Note: the PDK is modified. The flow below ran on IHP SG13G2 with a modified .lib file, in which the cells' delays, pin capacitances and power were randomly rescaled. The results are therefore not those of the original IHP SG13G2. The other PDK files (.lef, .gds, wire RC) are unchanged.

===== src/rtl/reg_acc_mac.sv =====
// reg_acc_mac: parametrised accumulator register with legacy load/inc/clear,
// add-accumulate, decrement, sticky overflow and a dot-product sequencer.
//
// Ports:
//   clk         rising-edge clock
//   rst         asynchronous active-high reset
//   i_start     begin a dot-product run (honoured only in IDLE)
//   i_mux_load  load i_mux_in
//   i_alu_load  load i_alu_in
//   i_acc_en    accumulate i_alu_in
//   i_inc       increment
//   i_dec       decrement
//   i_clear     zero the accumulator; aborts a run
//   i_alu_in    ALU/multiplier result
//   i_mux_in    bus-mux data
//   o_data_out  accumulator value
//   o_count     accumulate beats completed in the current run
//   o_busy      high while accumulating a run
//   o_done      one-cycle pulse at the end of a run
//   o_ovf       sticky unsigned carry/borrow flag
//
// Optional feature: define REG_ACC_SAT_EN to make acc/inc saturate at all
// ones and dec saturate at zero (ovf still sets on saturation).
module reg_acc_mac #(
    parameter int WIDTH = 16,
    parameter int TERMS = 4,
    localparam int CW = $clog2(TERMS + 1)
) (
    input  logic             clk,
    input  logic             rst,
    input  logic             i_start,
    input  logic             i_mux_load,
    input  logic             i_alu_load,
    input  logic             i_acc_en,
    input  logic             i_inc,
    input  logic             i_dec,
    input  logic             i_clear,
    input  logic [WIDTH-1:0] i_alu_in,
    input  logic [WIDTH-1:0] i_mux_in,
    output logic [WIDTH-1:0] o_data_out,
    output logic [CW-1:0]    o_count,
    output logic             o_busy,
    output logic             o_done,
    output logic             o_ovf
);
    typedef enum logic [1:0] {IDLE, ACCUM, DONE} state_t;
    state_t           r_state, w_next;
    logic [WIDTH-1:0] r_data, w_nxt_data;
    logic [CW-1:0]    r_count, w_nxt_count;
    logic             r_ovf, w_nxt_ovf;
    logic [WIDTH-1:0] w_addend, w_add_res, w_dec_res;
    logic [WIDTH:0]   w_sum;
    logic             w_borrow;
    // One adder serves both accumulate and increment; acc_en outranks inc.
    assign w_addend = i_acc_en ? i_alu_in : WIDTH'(1);
    assign w_sum    = {1'b0, r_data} + {1'b0, w_addend};
    assign w_borrow = (r_data == '0);
`ifdef REG_ACC_SAT_EN
    assign w_add_res = w_sum[WIDTH] ? '1 : w_sum[WIDTH-1:0];
    assign w_dec_res = w_borrow ? '0 : r_data - WIDTH'(1);
`else
    assign w_add_res = w_sum[WIDTH-1:0];
    assign w_dec_res = r_data - WIDTH'(1);
`endif
    always_comb begin
        w_next      = r_state;
        w_nxt_data  = r_data;
        w_nxt_count = r_count;
        w_nxt_ovf   = r_ovf;
        case (r_state)
            IDLE: begin
                if (i_start) begin
                    w_nxt_data  = '0;
                    w_nxt_count = '0;
                    w_nxt_ovf   = 1'b0;
                    w_next      = ACCUM;
                end else if (i_mux_load) begin
                    w_nxt_data = i_mux_in;
                    w_nxt_ovf  = 1'b0;
                end else if (i_alu_load) begin
                    w_nxt_data = i_alu_in;
                    w_nxt_ovf  = 1'b0;
                end else if (i_acc_en || i_inc) begin
                    w_nxt_data = w_add_res;
                    w_nxt_ovf  = r_ovf | w_sum[WIDTH];
                end else if (i_dec) begin
                    w_nxt_data = w_dec_res;
                    w_nxt_ovf  = r_ovf | w_borrow;
                end else if (i_clear) begin
                    w_nxt_data  = '0;
                    w_nxt_count = '0;
                    w_nxt_ovf   = 1'b0;
                end
            end
            ACCUM: begin
                if (i_clear) begin
                    w_nxt_data  = '0;
                    w_nxt_count = '0;
                    w_nxt_ovf   = 1'b0;
                    w_next      = IDLE;
                end else if (i_acc_en) begin
                    w_nxt_data  = w_add_res;
                    w_nxt_ovf   = r_ovf | w_sum[WIDTH];
                    w_nxt_count = r_count + CW'(1);
                    w_next      = (r_count == CW'(TERMS - 1)) ? DONE : ACCUM;
                end
            end
            DONE:    w_next = IDLE;
            default: w_next = IDLE;
        endcase
    end
    always_ff @(posedge clk or posedge rst) begin
        if (rst) begin
            r_state <= IDLE;
            r_data  <= '0;
            r_count <= '0;
            r_ovf   <= 1'b0;
        end else begin
            r_state <= w_next;
            r_data  <= w_nxt_data;
            r_count <= w_nxt_count;
            r_ovf   <= w_nxt_ovf;
        end
    end
    // busy/done decode straight from state so async reset clears them at once.
    assign o_data_out = r_data;
    assign o_count    = r_count;
    assign o_ovf      = r_ovf;
    assign o_busy     = (r_state == ACCUM);
    assign o_done     = (r_state == DONE);
endmodule


===== config.mk =====
export PLATFORM = ihp-sg13g2
export DESIGN_NAME = reg_acc_mac
export DESIGN_NICKNAME = d
export VERILOG_FILES = /design/src/rtl/reg_acc_mac.sv
export SDC_FILE = /design/constraint.sdc
export NUM_CORES = 1
export LEC_CHECK = 0
export ABC_AREA = 0
export BUFFER_PORTS_ARGS = -buffer_cell sg13g2_buf_2
export CELL_PAD_IN_SITES_DETAIL_PLACEMENT = 1
export CELL_PAD_IN_SITES_GLOBAL_PLACEMENT = 2
export CORE_MARGIN = 24
export CORE_UTILIZATION = 38
export DETAILED_ROUTE_END_ITERATION = 8
export GPL_ROUTABILITY_DRIVEN = 0
export LIB_FILES = /design/modified/sg13g2_stdcell_typ_1p20V_25C.lib
export PLACE_DENSITY_LB_ADDON = 0.12
export REMOVE_ABC_BUFFERS = 1
export SKIP_CTS_REPAIR_TIMING = 1
export SYNTH_ARGS = -nofsm -noshare
export SYNTH_HDL_FRONTEND = slang
export SYNTH_SLANG_ARGS = --single-unit

===== constraint.sdc =====
create_clock -name clk -period 5.6 [get_ports clk]
set_clock_uncertainty 0.1 [all_clocks]
set_input_delay 0.56 -clock clk [delete_from_list [all_inputs] [get_ports clk]]
set_output_delay 0.56 -clock clk [all_outputs]
set_load 0.02 [all_outputs]

===== ihp-sg13g2_excerpts/config.mk =====
# From ihp-sg13g2/config.mk (excerpt)
# The design's config.mk overrides what is set with ?=.
export DONT_USE_CELLS += \
sg13g2_lgcp_1 \
sg13g2_sighold \
sg13g2_slgcp_1 \
sg13g2_dfrbp_2
export IO_PLACER_V ?= Metal2
export IO_PLACER_H ?= Metal3
export CORE_MARGIN ?= 17.5
export PLACE_DENSITY ?= 0.65
export MIN_ROUTING_LAYER    ?= Metal2
export MAX_ROUTING_LAYER    ?= Metal5

===== ihp-sg13g2_excerpts/tech.lef =====
# From ihp-sg13g2/lef/sg13g2_tech.lef (excerpt)
LAYER Metal2
  TYPE ROUTING ;
  DIRECTION VERTICAL ;
  PITCH 0.48 ;
  WIDTH 0.20 ;
END Metal2
LAYER Metal3
  TYPE ROUTING ;
  DIRECTION HORIZONTAL ;
  PITCH 0.42 ;
  WIDTH 0.20 ;
END Metal3
LAYER Metal4
  TYPE ROUTING ;
  DIRECTION VERTICAL ;
  PITCH 0.48 ;
  WIDTH 0.20 ;
END Metal4
LAYER Metal5
  TYPE ROUTING ;
  DIRECTION HORIZONTAL ;
  PITCH 0.42 ;
  WIDTH 0.20 ;
END Metal5
# From ihp-sg13g2/lef/sg13g2_stdcell.lef (excerpt)
SITE CoreSite
  CLASS CORE ;
  SIZE 0.48 BY 3.78 ;
END CoreSite

===== ihp-sg13g2_excerpts/setRC.tcl =====
# From ihp-sg13g2/setRC.tcl (excerpt)
# Resistance in kohm and capacitance in pF, per um of wire. Final timing uses extracted values instead.
set_layer_rc -layer Metal2 -resistance 2.53519E-03 -capacitance 1.69121E-04
set_layer_rc -layer Metal3 -resistance 1.54329E-03 -capacitance 1.82832E-04
set_layer_rc -layer Metal4 -resistance 6.31424E-04 -capacitance 1.66454E-04
set_layer_rc -layer Metal5 -resistance 6.84051E-04 -capacitance 8.57431E-05
set_wire_rc -signal -resistance 2.07259E-03 -capacitance 1.73072E-04
set_wire_rc -clock -resistance 2.48603E-03 -capacitance 1.44812E-04

===== ihp-sg13g2_excerpts/modified/cells.lib =====
/* modified .lib (not the original values) */
/* An excerpt, not the whole library; the values are the modified ones that the flow read. It holds,
   for a selection of cell families, the type with the most instances after synthesis of run 1. It
   also covers part of the worst setup path after synthesis of run 1. Delay tables are given for
   some arcs of that path, cut to the rows and columns near its slews and loads. Of an arc's
   conditions, only those that set its delay on the path are kept. The other tables are samples, cut
   to their first index points. Other cells, attributes and tables are omitted. */
/* /design/modified/sg13g2_stdcell_typ_1p20V_25C.lib (modified) */
library (sg13g2_stdcell_typ_1p20V_25C) {
  delay_model : table_lookup;
  capacitive_load_unit (1,pf);
  leakage_power_unit : "1pW";
  time_unit : "1ns";
  voltage_unit : "1V";
  input_threshold_pct_fall : 50;
  input_threshold_pct_rise : 50;
  nom_voltage : 1.2;
  output_threshold_pct_fall : 50;
  output_threshold_pct_rise : 50;
  slew_lower_threshold_pct_fall : 20;
  slew_lower_threshold_pct_rise : 20;
  slew_upper_threshold_pct_fall : 80;
  slew_upper_threshold_pct_rise : 80;
  power_lut_template (POWER_7x7ds1) {
    variable_1 : input_transition_time;
    variable_2 : total_output_net_capacitance;
  }
  lu_table_template (TIMING_DELAY_7x7ds1) {
    variable_1 : input_net_transition;
    variable_2 : total_output_net_capacitance;
  }
  power_lut_template (passive_POWER_7x1ds1) {
    variable_1 : input_transition_time;
  }
  cell (sg13g2_a21oi_1) {
    area : 9.072;
    cell_leakage_power : 56.0937;
    pin (Y) {
      direction : "output";
      function : "!((A1*A2)+B1)";
      internal_power () {
        related_pin : "B1";
        rise_power (POWER_7x7ds1) {
          index_1 ("0.0186, 0.0966, 0.174");
          index_2 ("0.001, 0.0234, 0.039");
          values ( \
            "0.00200635, 0.00240666, 0.00236973", \
            "0.00195317, 0.00218401, 0.00222698", \
            "0.00209094, 0.00211552, 0.00216876" \
          );
        }
      }
    }
    pin (A1) {
      direction : "input";
      capacitance : 0.00247141;
    }
    pin (A2) {
      direction : "input";
      capacitance : 0.00250058;
    }
    pin (B1) {
      direction : "input";
      capacitance : 0.0023602;
    }
  }
  cell (sg13g2_a221oi_1) {
    area : 14.5152;
    pin (Y) {
      direction : "output";
      function : "!((A1*A2)+(B1*B2)+C1)";
      timing () {
        related_pin : "A2";
        timing_sense : negative_unate;
        timing_type : combinational;
        when : "(A1 * !B1 * !B2 * !C1)";
        cell_fall (TIMING_DELAY_7x7ds1) {
          index_1 ("0.0186, 0.0966");
          index_2 ("0.001, 0.0234");
          values ( \
            "0.0524425, 0.147549", \
            "0.0839737, 0.183028" \
          );
        }
      }
    }
    pin (A1) {
      direction : "input";
      capacitance : 0.00243257;
    }
    pin (A2) {
      direction : "input";
      capacitance : 0.00246203;
    }
    pin (B1) {
      direction : "input";
      capacitance : 0.00239811;
    }
    pin (B2) {
      direction : "input";
      capacitance : 0.00247688;
    }
    pin (C1) {
      direction : "input";
      capacitance : 0.00234184;
    }
  }
  cell (sg13g2_and2_1) {
    area : 9.072;
    cell_leakage_power : 96.327;
    pin (X) {
      direction : "output";
      function : "(A*B)";
    }
    pin (A) {
      direction : "input";
      capacitance : 0.00190692;
    }
    pin (B) {
      direction : "input";
      capacitance : 0.00190209;
    }
  }
  cell (sg13g2_and3_1) {
    area : 12.7008;
    pin (X) {
      direction : "output";
      function : "(A*B*C)";
      timing () {
        related_pin : "C";
        timing_sense : positive_unate;
        timing_type : combinational;
        cell_fall (TIMING_DELAY_7x7ds1) {
          index_1 ("0.0186, 0.0966");
          index_2 ("0.001, 0.0234, 0.039");
          values ( \
            "0.086406, 0.15976, 0.203959", \
            "0.134497, 0.20875, 0.25312" \
          );
        }
      }
    }
    pin (A) {
      direction : "input";
      capacitance : 0.00190179;
    }
    pin (B) {
      direction : "input";
      capacitance : 0.00188581;
    }
    pin (C) {
      direction : "input";
      capacitance : 0.00189186;
    }
  }
  cell (sg13g2_buf_1) {
    area : 7.2576;
    cell_leakage_power : 56.2617;
    pin (X) {
      direction : "output";
      function : "A";
    }
    pin (A) {
      direction : "input";
      capacitance : 0.00162964;
    }
  }
  cell (sg13g2_buf_4) {
    area : 14.5152;
    pin (X) {
      direction : "output";
      function : "A";
      timing () {
        related_pin : "A";
        timing_sense : positive_unate;
        timing_type : combinational;
        cell_rise (TIMING_DELAY_7x7ds1) {
          index_1 ("0.0186, 0.0966");
          index_2 ("0.001, 0.0936");
          values ( \
            "0.0822007, 0.169908", \
            "0.130572, 0.219651" \
          );
        }
      }
    }
    pin (A) {
      direction : "input";
      capacitance : 0.00266555;
    }
  }
  cell (sg13g2_dfrbpq_1) {
    area : 48.9888;
    cell_leakage_power : 362.466;
    pin (Q) {
      direction : "output";
      function : "IQ";
      timing () {
        related_pin : "CLK";
        timing_sense : non_unate;
        timing_type : rising_edge;
        cell_rise (TIMING_DELAY_7x7ds1) {
          index_1 ("0.0186, 0.0966");
          index_2 ("0.001, 0.0234");
          values ( \
            "0.153186, 0.217125", \
            "0.190005, 0.254508" \
          );
        }
      }
    }
    pin (CLK) {
      direction : "input";
      capacitance : 0.00224344;
      internal_power () {
        rise_power (passive_POWER_7x1ds1) {
          index_1 ("0.0186, 0.0966");
          values ( \
            "0.0055234, 0.00533025" \
          );
        }
      }
    }
    pin (D) {
      direction : "input";
      capacitance : 0.00114989;
    }
    pin (RESET_B) {
      direction : "input";
      capacitance : 0.00412019;
    }
    ff (IQ,IQN) {
      clear : "RESET_B'";
      clocked_on : "CLK";
      next_state : "D";
    }
  }
  cell (sg13g2_inv_1) {
    area : 5.4432;
    cell_leakage_power : 26.4613;
    pin (Y) {
      direction : "output";
      function : "!(A)";
      timing () {
        related_pin : "A";
        timing_sense : negative_unate;
        timing_type : combinational;
        cell_rise (TIMING_DELAY_7x7ds1) {
          index_1 ("0.0186, 0.0966");
          index_2 ("0.001, 0.0234");
          values ( \
            "0.0252946, 0.104423", \
            "0.0489951, 0.156676" \
          );
        }
      }
    }
    pin (A) {
      direction : "input";
      capacitance : 0.00306817;
    }
  }
  cell (sg13g2_mux2_1) {
    area : 18.144;
    cell_leakage_power : 108.389;
    pin (X) {
      direction : "output";
      function : "(!S*A0)+(S*A1)";
      timing () {
        related_pin : "A0";
        timing_sense : positive_unate;
        timing_type : combinational;
        cell_rise (TIMING_DELAY_7x7ds1) {
          index_1 ("0.0186, 0.0966, 0.174");
          index_2 ("0.001, 0.0234, 0.039");
          values ( \
            "0.0769849, 0.1458, 0.189055", \
            "0.111591, 0.18073, 0.22408", \
            "0.13514, 0.20515, 0.248638" \
          );
        }
      }
    }
    pin (A0) {
      direction : "input";
      capacitance : 0.0025303;
    }
    pin (A1) {
      direction : "input";
      capacitance : 0.002625;
    }
    pin (S) {
      direction : "input";
      capacitance : 0.00459578;
    }
  }
  cell (sg13g2_nand2_1) {
    area : 7.2576;
    cell_leakage_power : 30.8733;
    pin (Y) {
      direction : "output";
      function : "!(A*B)";
    }
    pin (A) {
      direction : "input";
      capacitance : 0.00277049;
    }
    pin (B) {
      direction : "input";
      capacitance : 0.002859;
    }
  }
  cell (sg13g2_nand2_2) {
    area : 10.8864;
    pin (Y) {
      direction : "output";
      function : "!(A*B)";
      timing () {
        related_pin : "B";
        timing_sense : negative_unate;
        timing_type : combinational;
        cell_fall (TIMING_DELAY_7x7ds1) {
          index_1 ("0.0186, 0.0966, 0.174");
          index_2 ("0.001, 0.0468");
          values ( \
            "0.0405832, 0.161154", \
            "0.0694002, 0.205885", \
            "0.0855788, 0.244061" \
          );
        }
      }
    }
    pin (A) {
      direction : "input";
      capacitance : 0.00536796;
    }
    pin (B) {
      direction : "input";
      capacitance : 0.0054846;
    }
  }
  cell (sg13g2_nor2_1) {
    area : 7.2576;
    cell_leakage_power : 42.291;
    pin (Y) {
      direction : "output";
      function : "!(A+B)";
    }
    pin (A) {
      direction : "input";
      capacitance : 0.00304068;
    }
    pin (B) {
      direction : "input";
      capacitance : 0.00291906;
    }
  }
  cell (sg13g2_nor4_2) {
    area : 21.7728;
    pin (Y) {
      direction : "output";
      function : "!(A+B+C+D)";
      timing () {
        related_pin : "B";
        timing_sense : negative_unate;
        timing_type : combinational;
        cell_fall (TIMING_DELAY_7x7ds1) {
          index_1 ("0.0186, 0.0966, 0.174");
          index_2 ("0.001, 0.0468");
          values ( \
            "0.0378744, 0.110701", \
            "0.0801366, 0.173811", \
            "0.105333, 0.223012" \
          );
        }
      }
    }
    pin (A) {
      direction : "input";
      capacitance : 0.00575888;
    }
    pin (B) {
      direction : "input";
      capacitance : 0.00571716;
    }
    pin (C) {
      direction : "input";
      capacitance : 0.00567206;
    }
    pin (D) {
      direction : "input";
      capacitance : 0.00553397;
    }
  }
  cell (sg13g2_o21ai_1) {
    area : 9.072;
    cell_leakage_power : 96.2464;
    pin (Y) {
      direction : "output";
      function : "!((A1+A2)*B1)";
      timing () {
        related_pin : "A1";
        timing_sense : negative_unate;
        timing_type : combinational;
        cell_rise (TIMING_DELAY_7x7ds1) {
          index_1 ("0.0186, 0.0966");
          index_2 ("0.001, 0.0234, 0.039");
          values ( \
            "0.0721888, 0.241517, 0.357463", \
            "0.102976, 0.276515, 0.392766" \
          );
        }
      }
      internal_power () {
        related_pin : "B1";
        rise_power (POWER_7x7ds1) {
          index_1 ("0.0186, 0.0966");
          index_2 ("0.001, 0.0234, 0.039");
          values ( \
            "0.0012946, 0.00168719, 0.00168136", \
            "0.00117737, 0.00150676, 0.00153655" \
          );
        }
      }
    }
    pin (A1) {
      direction : "input";
      capacitance : 0.00364127;
    }
    pin (A2) {
      direction : "input";
      capacitance : 0.00360785;
    }
    pin (B1) {
      direction : "input";
      capacitance : 0.0034664;
    }
  }
  cell (sg13g2_or2_1) {
    area : 9.072;
    cell_leakage_power : 55.1496;
    pin (X) {
      direction : "output";
      function : "(A+B)";
    }
    pin (A) {
      direction : "input";
      capacitance : 0.001975;
    }
    pin (B) {
      direction : "input";
      capacitance : 0.0018377;
    }
  }
  cell (sg13g2_or3_1) {
    area : 12.7008;
    pin (X) {
      direction : "output";
      function : "(A+B+C)";
      timing () {
        related_pin : "C";
        timing_sense : positive_unate;
        timing_type : combinational;
        cell_fall (TIMING_DELAY_7x7ds1) {
          index_1 ("0.0186, 0.0966");
          index_2 ("0.001, 0.0234");
          values ( \
            "0.203878, 0.339122", \
            "0.255762, 0.392184" \
          );
        }
      }
    }
    pin (A) {
      direction : "input";
      capacitance : 0.00207538;
    }
    pin (B) {
      direction : "input";
      capacitance : 0.0020221;
    }
    pin (C) {
      direction : "input";
      capacitance : 0.00192246;
    }
  }
  cell (sg13g2_xnor2_1) {
    area : 14.5152;
    cell_leakage_power : 146.075;
    pin (Y) {
      direction : "output";
      function : "!(A^B)";
      timing () {
        related_pin : "A";
        timing_sense : positive_unate;
        timing_type : combinational;
        when : "B";
        cell_fall (TIMING_DELAY_7x7ds1) {
          index_1 ("0.0186, 0.0966, 0.174");
          index_2 ("0.001, 0.0234");
          values ( \
            "0.0726169, 0.171309", \
            "0.108869, 0.207768", \
            "0.132777, 0.232164" \
          );
        }
      }
    }
    pin (A) {
      direction : "input";
      capacitance : 0.00584666;
    }
    pin (B) {
      direction : "input";
      capacitance : 0.00529184;
    }
  }
}

(results with the modified .lib)
# Word level (Yosys, flattened, before mapping)
# Cells that the tools add are included.
# word_totals
out_inout_bits	22
ff_bits	22
input_bits	41
# classes
reduce_logical	7
n_bitwise	2
add_sub_neg	3
eq_ne	11
n_mux	33
# op_table
cell	count
$mux W16	9
$pmux W16 S2	1
$mux W3	8
$ne A3 B3 Y1 const B	6
$add A16 B16 Y17	1
$logic_not A16 Y1	1
$sub A16 B1 Y16 const B	1
$mux W1	8
$mux W2	4
$ne A7 B7 Y1 const B	1
$reduce_and A7 Y1	1
$pmux W3 S2	1
$pmux W2 S2	1
$add A3 B1 Y3 const B	1
$eq A3 B2 Y1 const B	1
$reduce_and A3 Y1	1
$eq A2 B1 Y1 const B	1
$eq A2 B2 Y1 const B	1
$logic_not A2 Y1	1
$ne A2 B2 Y1 const B	1
$or A1 B1 Y1	2
$pmux W1 S2	1
$reduce_and A2 Y1	1
$reduce_bool A2 Y1	1
$logic_or A1 B1 Y1	1

# Logic depth before layout (Yosys ltp)
# Gate-level depths: netlist of run 1.
# depth
ltp_word	8
depth_mapped	17
ltp_nobuf	12

# Worst setup path after synthesis of run 1
# Ideal clock, no wire load.
# synth_timing
path_type	input to register
start	input i_alu_in[1]
end	register r_data[14] (netlist: o_data_out[14])
setup_time_ns	0.127
slack_ns	2.750
arrival_ns	2.624
path_stages	16
path_cell_list	buf_4 -> a221oi_1 -> or3_1 -> and3_1 -> buf_8 -> nor3_1 -> nor4_2 -> a21o_1 -> buf_8 -> a221oi_1 -> buf_8 -> nand2_2 -> xnor2_1 -> a221oi_1 -> nor4_1 -> or3_1
# synth_via
elab_chain_cells	7
elab_cells_between_ends	9
# synth_rtl
item	line_no	source
from (decl)	38	input logic [WIDTH-1:0] i_alu_in,
$mux W16 *	55	assign w_addend = i_acc_en ? i_alu_in : WIDTH'(1);
$add A16 B16 Y17 *	56	assign w_sum = {1'b0, r_data} + {1'b0, w_addend};
$mux W16	83	end else if (i_acc_en || i_inc) begin
$mux W16	80	end else if (i_alu_load) begin
$mux W16	77	end else if (i_mux_load) begin
$mux W16	72	if (i_start) begin
$pmux W16 S2 *	70	case (r_state)
to (signal assigned)	120	r_data <= w_nxt_data;
to (decl)	48	logic [WIDTH-1:0] r_data, w_nxt_data;
# Mark *: on every way between the ends. The rest lies on a longest branch, timed or not. The select of a mux whose other input is x is not followed.
# A chain may end at the register's enable or synchronous reset.

# Worst setup path after layout of run 1
# layout_timing
start	input i_acc_en
end	register r_data[14] (netlist: o_data_out[14])
# layout_via
elab_chain_cells	7
elab_cells_between_ends	13
# layout_rtl
item	line_no	source
from (decl)	34	input logic i_acc_en,
$mux W16	55	
$add A16 B16 Y17	56	
$mux W16	83	
$mux W16	80	
$mux W16	77	
$mux W16	72	
$pmux W16 S2	70	
# Several ways; a longest one is shown, not always the timed one. The select of a mux whose other input is x is not followed.

# The excerpt's cells in the synthesized netlist of run 1
# synth_cells_by_type
cell	count	total_area_um2
o21ai_1	69	626.0
a21oi_1	54	489.9
nand2_1	54	391.9
buf_1	53	384.7
nor2_1	48	348.4
inv_1	28	152.4
dfrbpq_1	22	1077.8
xnor2_1	19	275.8
a221oi_1	18	261.3
and2_1	16	145.2
or2_1	7	63.5
and3_1	6	76.2
or3_1	5	63.5
mux2_1	4	72.6
buf_4	4	58.1
nand2_2	4	43.5
nor4_2	2	43.5
other types (16)	160	1816.9
total	573	6391.0

# Slew, load and delay along the worst setup path after synthesis of run 1
# Ideal clock, no wire load.
# synth_path_start
path_type	input to register
input_arrival_ns	0.5600
# synth_path_arcs
cell	pins	edges	in_slew_ns	fanout	load_pF	arc_delay_ns	out_arrival_ns
buf_4	A->X	rise->rise	0.0000	6	0.0166	0.0854	0.6454
a221oi_1	A2->Y	rise->fall	0.0386	1	0.0018	0.0641	0.7095
or3_1	C->X	fall->fall	0.0590	2	0.0046	0.2525	0.9621
and3_1	C->X	fall->fall	0.0711	1	0.0061	0.1355	1.0976
buf_8	A->X	fall->fall	0.0404	6	0.0171	0.0917	1.1893
nor3_1	A->Y	fall->rise	0.0264	1	0.0057	0.1610	1.3504
nor4_2	B->Y	rise->fall	0.1605	3	0.0069	0.1155	1.4659
a21o_1	A2->X	fall->fall	0.0730	1	0.0061	0.1302	1.5960
buf_8	A->X	fall->fall	0.0357	6	0.0143	0.0880	1.6840
a221oi_1	B2->Y	fall->rise	0.0250	1	0.0063	0.1489	1.8329
buf_8	A->X	rise->rise	0.1403	7	0.0281	0.1374	1.9704
nand2_2	B->Y	rise->fall	0.0382	4	0.0198	0.0991	2.0694
xnor2_1	A->Y	fall->fall	0.0943	2	0.0049	0.1249	2.1943
a221oi_1	B1->Y	fall->rise	0.0560	1	0.0030	0.1198	2.3142
nor4_1	C->Y	rise->fall	0.1033	1	0.0018	0.0842	2.3984
or3_1	C->X	fall->fall	0.0491	1	0.0012	0.2252	2.6235
# synth_path_end
arrival_ns	2.6235
t_required_ns	5.3732
slack_ns	2.7496

(results with the modified .lib)
==> impl_metrics.yaml, run 1 <==
route:
  wl_metal2_um: 9970
  routedWlPerCell_um: 30.9
  wl_metal3_um: 8430
  wirelength_um: 19300
  postRouteAntennaNets: 0
  drtIter0Drc: 259
  drc: 0
  first_pass_iters: 4
  via_per_inst: 6.75
  vias: 4211
  metal4_length_um: 863
timing:
  clock.fmax_ghz: 0.293
  setup_viol: 0
  setup_tns_ns: 0
  relSlewSlack_pct: 71.3
  final-hold-violation-count: 0
  finalCriticalPeriod_ns: 3.41
  rsz0062_at_grt: "no"
  worst_slew_pin_slew_ns: 0.719
  slew_violations: 0
  period_share_pct: 60.9
  drv_fanout: 0
global_route:
  grt_pass1_wl_um: 30300
  grt_max_degree: 9
  gr-total-overflow: 0
  grt_pass1_vias: 4368
  grt.total_usage_pct: 8.31
  antenna_found_initial: 0
yosys:
  syn_area_um2: 6390
  synthCells: 573
  synth_common_cells: "o21ai_1, a21oi_1, nand2_1"
  syn_area_per_cell_um2: 11.2
  synthTopCellsByArea: "dfrbpq_1, o21ai_1, a21oi_1, nand2_1, buf_1"
  synthFlopType: "dfrbpq_1"
  yosysWarnings: 1
  synth_top_area_share_pct: 16.9
  yosysMostFrequentCell: "o21ai_1"
  ys_seq_elements: 22
  synth_cell_type_count: 33
  seq_area_frac_synth_pct: 16.9
  yosysTopAreaCell: "dfrbpq_1"
clocking:
  clock-sinks: 22
  clock_tree.buffer_depth: 2
  clkTransAtPathRegs_ns: 0.06
  cts_tree: "built"
  cts_root_buf: "buf_4"
  cts.htree.levels: 2
  cts_buffers: 5
  clock_latency_ns: 0.23
critical_path:
  critPathMaxStageDelay_ns: 0.43
  r2r_cells: 13
  crit_type: "in2reg"
  end_kind: "flip-flop"
  startpoint: "i_acc_en"
  reg2reg_slack_ns: 2.42
  crit_arrival_ns: 3.42
  reg2reg_to: "o_data_out[14]"
  crit-reg2reg-launch: "o_data_out[1]"
  worstPathCellList: "buf_2 -> buf_1 -> nand2_2 -> or3_1 -> and3_1 -> nor3_1 -> nor4_2 -> a21o_1 -> a221oi_1 -> nand2_2 -> xnor2_1 -> a221oi_1 -> nor4_1 -> or3_1"
  cp_max_fo: 7
  cp_slowest_cell: "a221oi_1"
  required_ns: 5.61
  start_kind: "input port"
placed_design:
  dpl_cell_area_um2: 6630
  dp_hpwl_um: 15700
  io_buffers: 62
floorplan:
  die_w_um: 178
  initial_core_util_pct: 39.5
  tap_cells: 0
  fp-row-count: 33
  dieArea_um2: 31600
  coreArea_um2: 16200
  die_h_um: 178
  io_pins: 63
hold_path:
  min_to: "o_count[2]"
  min_from: "o_count[2]"
  hold_path_depth: 2
  hold_path.class: "reg2reg"
flow_run:
  maxCapViolations: 0
outcome:
  run_status: "finished, final reports clean"
pwr:
  power_density_nw_per_um2: 75.8
  irDropWorstVdd_v: 0.000747
  leakage_nw: 360
final_layout:
  nNetsFinal: 665
  final_core_util_pct: 41.6
  antenna_cells: 0
  area_growth_pct: 5.34
  drive_gt1_share_pct: 12.3
  final_cell_area_um2: 6730
registers in the layout, indices dropped and copies added (netlist names):
signal / cells
o_data_out: 16
o_count: 3
r_state: 2
o_ovf: 1
worst max-delay path, delay by kind of cell:
kind	cells	cell delay [ns]
and+or+nand+nor	8	1.59
AOI/OAI and AO/OA	3	0.77
buffers and inverters	2	0.32
xor gates and xnor gates	1	0.18
per-stage QoR:
| step | instances | power, mW | setup WS, ns | hold WS [ns] |
|---|---|---|---|---|
| detailed placement | 617 | 0.441 | 1.97 | 0.191 |
| finish | 624 | 0.511 | 2.19 | 0.228 |
| CTS | 624 | 0.515 | 2.22 | 0.229 |
| global placement | 617 | 0.436 | 2.13 | 0.198 |
| global route | 624 | 0.562 | 1.91 | 0.254 |
| floorplan | 502 | 0.331 | 2.73 | 0.158 |
kinds of logic after synthesis:
group / synth area share, %
buffers and inverters: 13.5
muxes: 1.14
and+or+nand+nor: 31.3
xor gates and xnor gates: 6.59
DFF: 16.9
AOI/OAI and AO/OA: 30.6
layout by cell type (no fill, tap or decap), types with 6 or more instances in the layout:
cell and instances:
dfrbpq_1 22, nand2b_1 13, xor2_1 10, buf_1 53, xnor2_1 19, a22oi_1 30
nand2_1 54, a21oi_1 54, nor3_1 20, a21o_1 19, nor2b_1 15, buf_4 7
a221oi_1 18, buf_2 62, nor2_1 48, inv_1 28, and2_1 16, and3_1 6
or2_1 7, nand3_1 25, o21ai_1 69
how the worst max path moves through the flow:
stage / end / slack, ns / cells past startpoint
6_report: o_data_out[14] / 2.19 / 14
5_1_grt: o_data_out[14] / 1.91 / 15
4_1_cts: o_data_out[14] / 2.22 / 14
3_5_place_dp: o_data_out[14] / 1.97 / 14
3_3_place_gp: o_data_out[14] / 2.13 / 16
2_1_floorplan: o_data_out[14] / 2.73 / 12
routing by layer:
metal	track usage, %	part of all wire, %	up-vias
Metal1	-	-	2095
Metal2	21.8	52	2000
Metal3	12.5	44	113
Metal4	0	4.5	3
Metal5	0	0.16	-
power breakdown:
group / switching, mW / internal, mW / total (mW)
logic: 0.200 / 0.0990 / 0.299
registers: 0.0183 / 0.123 / 0.141
clock network: 0.0416 / 0.0284 / 0.0703
cell type report:
cell class | count | area (um^2)
inverter | 28 | 152
fill | 1306 | 9430
timing repair buffer | 115 | 947
clock buffer | 7 | 102
multi-input combinational | 452 | 4450
sequential | 22 | 1080
No activity file was read; power rests on OpenSTA's default activity.
==> run 2: changes to the inputs <==
--- a/config.mk
+++ b/config.mk
@@ -10,7 +10,7 @@
 export CELL_PAD_IN_SITES_DETAIL_PLACEMENT = 1
 export CELL_PAD_IN_SITES_GLOBAL_PLACEMENT = 2
 export CORE_MARGIN = 24
-export CORE_UTILIZATION = 38
+export CORE_UTILIZATION = 32
 export DETAILED_ROUTE_END_ITERATION = 8
 export GPL_ROUTABILITY_DRIVEN = 0
 export LIB_FILES = /design/modified/sg13g2_stdcell_typ_1p20V_25C.lib
==> constraint.sdc (replaced) <==
create_clock -name clk -period 2.8 [get_ports clk]
set_clock_uncertainty 0.1 [all_clocks]
set_input_delay 0.28 -clock clk [delete_from_list [all_inputs] [get_ports clk]]
set_output_delay 0.28 -clock clk [all_outputs]
set_load 0.02 [all_outputs]
(results with the modified .lib)
==> run 2 against run 1 <==
Against the previous run: worst hold slack got worse by 0.029 ns; die area grew 14%; sequential share of layout area fell by 0.75 points; combinational power up 110%; global-route usage decreased by 1.0 points; final area rose by 4.9%; sequential cell count did not move; routed wire length grew 2.3%; clock power grew to 2.5 times the previous value; critical endpoint is now o_data_out[15]; via count decreased by 0.43%.
==> impl_metrics.yaml, run 2 (synthesis results as in run 1) <==
outcome:
  run_status: "finished, final reports clean"
global_route:
  gr-total-overflow: 0
  grt_pass1_wl_um: 30600
  grt_pass1_vias: 4400
  antenna_found_initial: 0
  grt.total_usage_pct: 7.27
  grt_max_degree: 9
floorplan:
  die_h_um: 189
  tap_cells: 0
  die_w_um: 189
  io_pins: 63
  fp-row-count: 36
  coreArea_um2: 19200
  initial_core_util_pct: 33.3
  dieArea_um2: 35800
hold_path:
  hold_path.class: "reg2reg"
critical_path:
  crit_arrival_ns: 2.55
  r2r_cells: 14
  required_ns: 2.72
  end_kind: "flip-flop"
  cpMostUsedCell: "a21o_1"
  start_kind: "flip-flop"
  worstPathCellList: "buf_2 -> a21o_1 -> nand3_1 -> and3_2 -> nor3_1 -> nor4_2 -> a21o_1 -> a221oi_1 -> buf_4 -> nand2_2 -> a21o_1 -> and4_1 -> or3_1 -> a221oi_1"
  cp_slowest_cell: "or3_1"
  startpoint: "o_data_out[0]"
  critPathMaxStageDelay_ns: 0.26
  reg2reg_slack_ns: 0.17
  cp_max_fo: 7
  setup.worst_path.end: "o_data_out[15]"
  reg2reg_to: "o_data_out[15]"
  crit_type: "reg2reg"
  crit-reg2reg-launch: "o_data_out[0]"
placed_design:
  io_buffers: 62
  dp_cells: 644
  dpl_cell_area_um2: 6830
  dp_hpwl_um: 16100
pwr:
  leakage_nw: 474
  p_seq_share_pct: 26.6
  p_sw_mw: 0.528
  p_int_mw: 0.553
  pwr-share-clk_pct: 16.5
  power_density_nw_per_um2: 153
  power.total_mw: 1.08
  pwr-share-comb_pct: 56.9
  irDropWorstVdd_v: 0.00240
  sw_frac_of_total_pct: 48.8
final_layout:
  largest_reg_flops: 16
  final_cell_mix: "buf_1, o21ai_1, buf_2, a21oi_1, nand2_1"
  final_cells: 657
  drive_gt1_share_pct: 13.7
  antenna_cells: 0
  area_growth_pct: 10.5
  final_common_cell: "buf_1"
  num-fill-cells: 1552
  final_cell_area_um2: 7060
  nNetsFinal: 698
route:
  drc: 0
  postRouteAntennaNets: 0
  first_pass_iters: 4
  via_per_inst: 6.38
  drtIter0Drc: 198
  wirelength_um: 19700
  vias: 4193
  routedWlPerCell_um: 30.0
clocking:
  clock-sinks: 22
  cts_tree: "built"
  clock_latency_ns: 0.16
  cts_root_buf: "buf_8"
  clock_tree.buffer_depth: 2
  clkTransAtPathRegs_ns: 0.03
  cts_buffers: 5
  cts.htree.levels: 2
timing:
  drv_fanout: 0
  worst_slew_pin_slew_ns: 0.643
  clock.fmax_ghz: 0.380
  setup_viol: 0
  rsz0062_at_grt: "yes"
  final-hold-violation-count: 0
  slew_violations: 0
  finalCriticalPeriod_ns: 2.63
  period_share_pct: 93.9
  relSlewSlack_pct: 74.4
  fin_hold_ws_ns: 0.200
flow_run:
  maxCapViolations: 0
run 2: cell count changes in the layout (fill, tap and decap cells not counted), moves of 4 or more:
| cell | before | now |
|---|---|---|
| buf_1 | 53 | 79 |
| buf_2 | 62 | 68 |
| buf_8 | 0 | 5 |
| buf_4 | 7 | 3 |
run 2: area by class of cell:
cell class                 count  area [um^2]  area share (%)
inverter                      28          152            2.16
timing repair buffer         148         1200            17.1
sequential                    22         1080            15.3
clock buffer                   7          147            2.08
multi-input combinational    452         4480            63.4
run 2: worst min-delay path by stage:
| stage | from | endpoint | slack, ns | cells past startpoint |
|---|---|---|---|---|
| 2_1_floorplan | r_state[1] | r_state[0] | 0.16 | 1 |
| 3_3_place_gp | r_state[1] | r_state[0] | 0.19 | 1 |
| 3_5_place_dp | r_state[1] | r_state[0] | 0.18 | 1 |
| 4_1_cts | r_state[1] | r_state[0] | 0.21 | 1 |
| 5_1_grt | r_state[1] | r_state[0] | 0.22 | 1 |
| 6_report | r_state[1] | r_state[0] | 0.20 | 1 |
run 2: critical path, delay by kind of cell (launching register included):
family	cells	cell delay [ns]
AO/OA/AOI/OAI	5	0.67
AND/OR/NAND/NOR	7	1.16
flip-flops	1	0.25
buffers and inverters	2	0.31
run 2: routing by layer:
metal   wire, um  up-vias  track usage (%)
Metal1         -     2166                -
Metal5         0        -                0
Metal4       315        0           0.0493
Metal2     10700     1965             18.2
Metal3      8770       62             11.5
run 2: metrics by stage:
step	utilization (%)	setup slack, ns	TNS (ns)
global route	36.8	-0.00886	-0.00891
finish	36.8	0.171	0
global placement	35.6	0.0118	0
floorplan	-	0.118	0
detailed placement	35.6	-0.0547	-0.135
CTS	36.3	0.0798	0
run 2: power by group through the flow:
stage	Clock, mW	Sequential, mW	Combinational (mW)
finish	0.178	0.287	0.616
global route	0.197	0.295	0.694
CTS	0.184	0.288	0.610
global placement	0	0.288	0.597
detailed placement	0	0.290	0.606
floorplan	0	0.337	0.325
